===== config.mk =====
export PLATFORM = asap7
export DESIGN_NAME = dds_cmd_arbiter
export DESIGN_NICKNAME = d
export VERILOG_FILES = /design/src/rtl/dac_ctrl_pkg.sv /design/src/rtl/rr_picker.sv /design/src/rtl/dds_cmd_arbiter.sv
export SDC_FILE = /design/constraint.sdc
export NUM_CORES = 1
export LEC_CHECK = 0
export BUFFER_PORTS_ARGS = -buffer_cell BUFx3_ASAP7_75t_R
export CORE_MARGIN = 2
export CORE_UTILIZATION = 41
export CORNER = BC
export CTS_CLUSTER_DIAMETER = 30
export DETAILED_ROUTE_END_ITERATION = 10
export HOLD_SLACK_MARGIN = 12.0
export PLACE_DENSITY = 0.89
export SYNTH_ARGS = -nofsm -noshare
export SYNTH_HDL_FRONTEND = slang
export SYNTH_SLANG_ARGS = --single-unit

===== constraint.sdc =====
# times in ps, capacitances in fF
create_clock -name s_axi_aclk -period 375 [get_ports s_axi_aclk]
set_clock_uncertainty 10 [all_clocks]
set_input_delay 56.25 -clock s_axi_aclk [delete_from_list [all_inputs] [get_ports s_axi_aclk]]
set_output_delay 56.25 -clock s_axi_aclk [all_outputs]
set_load 2 [all_outputs]

===== src/rtl/dac_ctrl_pkg.sv =====
// Shared DAC_Controller definitions: the arbiter state type and the RTO_Core
// command word width.
// Ports: none (package).
package dac_ctrl_pkg;

  localparam int RTO_CMD_WIDTH = 128;

  typedef enum logic {
    ARB_IDLE,
    ARB_GRANT
  } arb_state_t;

endpackage


===== src/rtl/rr_picker.sv =====
// Combinational round-robin picker: returns the first set bit of valid_i
// scanning upward from last_i+1, wrapping modulo NUM_REQ.
// Ports: valid_i (request vector), last_i (previous winner) -> idx_o, found_o.
module rr_picker #(
  parameter int NUM_REQ = 2
) (
  input  logic [NUM_REQ-1:0]         valid_i,
  input  logic [$clog2(NUM_REQ)-1:0] last_i,
  output logic [$clog2(NUM_REQ)-1:0] idx_o,
  output logic                       found_o
);

  localparam int IW = $clog2(NUM_REQ);

  logic [IW-1:0] cand;

  always_comb begin
    idx_o   = '0;
    found_o = 1'b0;
    cand    = '0;
    // k runs 1..NUM_REQ so the previous winner is examined last.
    for (int k = 1; k <= NUM_REQ; k++) begin
      cand = IW'((int'(last_i) + k) % NUM_REQ);
      if (!found_o && valid_i[cand]) begin
        idx_o   = cand;
        found_o = 1'b1;
      end
    end
  end

endmodule


===== src/rtl/dds_cmd_arbiter.sv =====
// Burst-granular round-robin arbiter sharing the RTO_Core command-write port
// between NUM_REQ timed-command sources; stalls on full, aborts on flush.
// Ports: s_axi_aclk/s_axi_aresetn, req_valid/req_data/req_last/req_ready,
//        rto_core_full/flush in, rto_core_write/fifo_din out,
//        grant_valid/grant_id/burst_error status.
module dds_cmd_arbiter
  import dac_ctrl_pkg::*;
#(
  parameter int NUM_REQ    = 2,
  parameter int DATA_WIDTH = RTO_CMD_WIDTH,
  parameter int MAX_BURST  = 16
) (
  input  logic                          s_axi_aclk,
  input  logic                          s_axi_aresetn,
  input  logic [NUM_REQ-1:0]            req_valid,
  input  logic [NUM_REQ*DATA_WIDTH-1:0] req_data,
  input  logic [NUM_REQ-1:0]            req_last,
  output logic [NUM_REQ-1:0]            req_ready,
  input  logic                          rto_core_full,
  input  logic                          rto_core_flush,
  output logic                          rto_core_write,
  output logic [DATA_WIDTH-1:0]         rto_core_fifo_din,
  output logic                          grant_valid,
  output logic [$clog2(NUM_REQ)-1:0]    grant_id,
  output logic                          burst_error
);

  localparam int IW = $clog2(NUM_REQ);
  localparam int CW = $clog2(MAX_BURST + 1);

  arb_state_t    state_q, state_d;
  logic [IW-1:0] grant_id_q, grant_id_d;
  logic [IW-1:0] last_grant_q, last_grant_d;
  logic [CW-1:0] beat_cnt_q, beat_cnt_d;
  logic          burst_err_q, burst_err_d;

  logic [IW-1:0] pick_idx;
  logic          pick_found;
  logic [CW-1:0] beat_next;
  logic          port_ok;
  logic [DATA_WIDTH-1:0] req_words [NUM_REQ];

  for (genvar i = 0; i < NUM_REQ; i++) begin : g_unpack
    assign req_words[i] = req_data[i*DATA_WIDTH +: DATA_WIDTH];
  end

  rr_picker #(
    .NUM_REQ (NUM_REQ)
  ) u_picker (
    .valid_i (req_valid),
    .last_i  (last_grant_q),
    .idx_o   (pick_idx),
    .found_o (pick_found)
  );

  assign beat_next = beat_cnt_q + CW'(1);
  // Reset is folded in so a burst dropped by reset cannot emit one last write
  // in the reset cycle itself.
  assign port_ok   = s_axi_aresetn & ~rto_core_full & ~rto_core_flush;

  always_comb begin
    state_d           = state_q;
    grant_id_d        = grant_id_q;
    last_grant_d      = last_grant_q;
    beat_cnt_d        = beat_cnt_q;
    burst_err_d       = 1'b0;
    req_ready         = '0;
    rto_core_write    = 1'b0;
    rto_core_fifo_din = '0;
    case (state_q)
      ARB_IDLE: begin
        if (!rto_core_flush && pick_found) begin
          grant_id_d   = pick_idx;
          last_grant_d = pick_idx;
          beat_cnt_d   = '0;
          state_d      = ARB_GRANT;
        end
      end
      ARB_GRANT: begin
        req_ready[grant_id_q] = port_ok;
        if (rto_core_flush) begin
          // last_grant_q is left alone so the aborted source gets no priority.
          state_d = ARB_IDLE;
        end else if (port_ok && req_valid[grant_id_q]) begin
          rto_core_write    = 1'b1;
          rto_core_fifo_din = req_words[grant_id_q];
          beat_cnt_d        = beat_next;
          if (req_last[grant_id_q]) begin
            state_d = ARB_IDLE;
          end else if (beat_next == CW'(MAX_BURST)) begin
            state_d     = ARB_IDLE;
            burst_err_d = 1'b1;
          end
        end
      end
      default: state_d = ARB_IDLE;
    endcase
  end

  always_ff @(posedge s_axi_aclk) begin
    if (!s_axi_aresetn) begin
      state_q      <= ARB_IDLE;
      grant_id_q   <= '0;
      last_grant_q <= IW'(NUM_REQ - 1);
      beat_cnt_q   <= '0;
      burst_err_q  <= 1'b0;
    end else begin
      state_q      <= state_d;
      grant_id_q   <= grant_id_d;
      last_grant_q <= last_grant_d;
      beat_cnt_q   <= beat_cnt_d;
      burst_err_q  <= burst_err_d;
    end
  end

  assign grant_valid = (state_q == ARB_GRANT);
  assign grant_id    = grant_id_q;
  assign burst_error = burst_err_q;

endmodule


==> results.py <==
metrics = {
    "run_status": {
        "status": "finished clean",
    },
    "min_path": {
        "whs_path_depth": 2,
        "hp-class": "input port to flop",
    },
    "place": {
        "post-dp-hpwl_um": 2210,
        "io_buffers": 397,
        "post-place-ws_ps": 105,
        "globalplace.congestion": 0.582,
    },
    "yosys": {
        "netlist-cell-type-count": 25,
        "synth_cells": 518,
        "synth.top_cell.area_share_pct": 25.3,
        "synth_seq_cells": 9,
        "synth_area_leaders": "AND2x2 25%, AND3x1 25%, AO21x1 25%",
        "avgSynthCellArea_um2": 0.0909,
        "syn_area_um2": 47.1,
        "yosys_warnings": 1,
        "yosys.area.top_type": "AND2x2",
        "yosysSeqAreaShare_pct": 5.57,
        "synth_nets": 782,
    },
    "sta": {
        "rsz0062_at_grt": "false",
        "tns_ps": 0,
        "worst_slack_ps": 35.4,
        "tightest_slew_ps": 255,
        "finalMaxSlewViolations": 0,
        "fmax_mhz": 2940,
        "hold_viol_final": 0,
        "slew-limit-headroom_pct": 20.3,
        "setup_viol": 0,
        "finalCritPeriodShare_pct": 90.6,
        "fin_crit_ps": 340,
    },
    "setup_path": {
        "cp-end-kind": "output port",
        "crit_arrival_ps": 273,
        "cp_max_fo": 133,
        "rrSetupSlack_ps": 151,
        "crit_slowest_cell": "DFFHQNx2",
        "critPathMaxStageDelay_ps": 48,
        "cp-start-kind": "flop",
        "cp.required_ps": 309,
        "cp_cell_sequence": "INVx2 -> BUFx6f -> AO21x1 -> AND3x1 -> BUFx3",
        "rr_worst_depth": 6,
        "worstSetupPathType": "flop to output port",
    },
    "clock_tree": {
        "clock-root-buffer": "BUFx4",
        "clk_pin_slew_ps": 12,
        "htreeDepth": 1,
        "cts_buffer_depth": 2,
        "numCtsBuffers": 3,
        "postCtsSetupBuffers": 0,
        "hold_buffers": 0,
        "clkLatencyLatePin_ps": 36,
        "clock_sinks": 9,
        "cts_resized": 0,
        "cts_tree": "done",
    },
    "routing": {
        "wl_per_cell_um": 2.75,
        "wl_m4_um": 582,
        "wl_m2_um": 623,
        "vias": 6572,
        "ant_nets": 0,
        "dr.pass1.iters": 4,
        "drcViolationCount": 0,
        "routed_wl_um": 2600,
        "drtIter0Drc": 255,
        "wl_m3_um": 1000,
        "viasPerCell": 6.96,
    },
    "grt": {
        "overflow": 0,
        "grt_pass1_vias": 6021,
        "grt_use_total_pct": 13.2,
        "grt_pass1_wl_um": 3570,
        "grt_max_degree": 134,
    },
    "floorplan": {
        "die_w_um": 14.7,
        "dieArea_um2": 217,
        "coreArea_um2": 112,
        "io_pins": 398,
        "row_count": 39,
        "start_util_pct": 42.0,
        "fp.dieH_um": 14.7,
    },
    "pwr": {
        "power_per_cell_area_mw_per_mm2": 3790,
        "p_leak_nw": 63.4,
        "ir_drop_mv": 1.43,
    },
    "finish": {
        "most-common-layout-cells": "400 x BUFx3, 136 x AND2x2, 134 x AND3x1, 131 x AO21x1, 9 x INVx1",
        "final_common_cell": "BUFx3",
        "nNetsFinal": 1131,
        "area_growth_pct": 70.7,
        "drive_gt1_share_pct": 64.1,
        "n_antenna_cell": 0,
    },
    "job": {
        "drv_cap": 0,
    },
}
[cell type report]
class                           instances  area, µm²
Tap cell                               78       2.27
Multi-Input combinational cell        437       38.9
Fill cell                             634       31.6
Sequential cell                         9       2.64
Clock buffer                            4      0.379
Inverter                               12      0.583
Timing Repair Buffer                  404       35.6
[worst max-delay path, delay by kind of cell (launching register included)]
kind	cells	cell delay (ps)
buf+inv	3	55
compound gates	1	45
flops	1	48
simple gates	1	14
[worst paths after layout]
| check | from | endpoint |
|---|---|---|
| max | grant_id$_SDFFE_PN0P_ | rto_core_fifo_din[95] |
| min | s_axi_aresetn | last_grant_q$_SDFFE_PN1P_ |
| min reg2reg | last_grant_q$_SDFFE_PN1P_ | last_grant_q$_SDFFE_PN1P_ |
| max reg2reg | grant_valid$_SDFF_PN0_ | burst_error$_SDFF_PP0_ |
[cells in the mapped netlist]
library cell and n:
OR3x1 5, AND2x2 136, OR4x1 1, AO21x1 132
AOI211x1 1, AND3x1 135, BUFx2 37, OA211x2 3
AND5x1 2, INVx2 2, BUFx4f 1, AO221x1 3
AND4x1 4, DFFHQNx1 9, INVx1 9, INVx3 1
AND2x4 1, NAND2x1 4, AOI21x1 1, BUFx6f 4
BUFx3 18, NOR2x1 6, OA21x2 1, AO32x1 1
OAI22x1 1
[state kept, by name, indices dropped and copies added (netlist names)]
| register | flops |
|---|---|
| last_grant_q | 1 |
| beat_cnt_q | 5 |
| grant_valid | 1 |
| grant_id | 1 |
| burst_error | 1 |
[layer usage]
layer / track usage (%) / part of all wire [%] / up-vias
M7: 0 / 0 / -
M6: 0 / 0 / 0
M5: 10.5 / 15 / 2
M4: 11.1 / 22 / 244
M3: 22.8 / 39 / 701
M2: 21.7 / 24 / 3136
M1: - / - / 2489
[through the flow]
stage	area, µm²	hold WS [ps]	util (%)	power [W]	std cells
final	80.4	24.3	71.8	0.000305	944
after global routing	80.4	23.6	71.8	0.000313	944
after CTS	80.4	23.8	71.8	0.000303	944
after detailed placement	80.0	36.3	71.4	0.000267	940
after global placement	80.0	35.0	71.4	0.000263	940
after floorplan	47.1	33.2	-	0.000179	518
[cell families (layout without fill, tap and decap cells)]
family                 count (synthesis)  after routing  synth area share (%)
AOI/OAI and AO/OA                    143            143                  27.6
buffers and inverters                 72            420                  11.8
and+or+nand+nor                      294            294                  55.0
DFF                                    9              9                  5.57
[where the power goes]
part | leakage [nW] | total (W) | switching, W | internal (W)
Sequential | 1.49 | 0.0000384 | 0.00000112 | 0.0000373
Clock | 0.272 | 0.0000371 | 0.0000147 | 0.0000225
Combinational | 61.7 | 0.000229 | 0.0000817 | 0.000147
(Power assumes the default switching activity.)
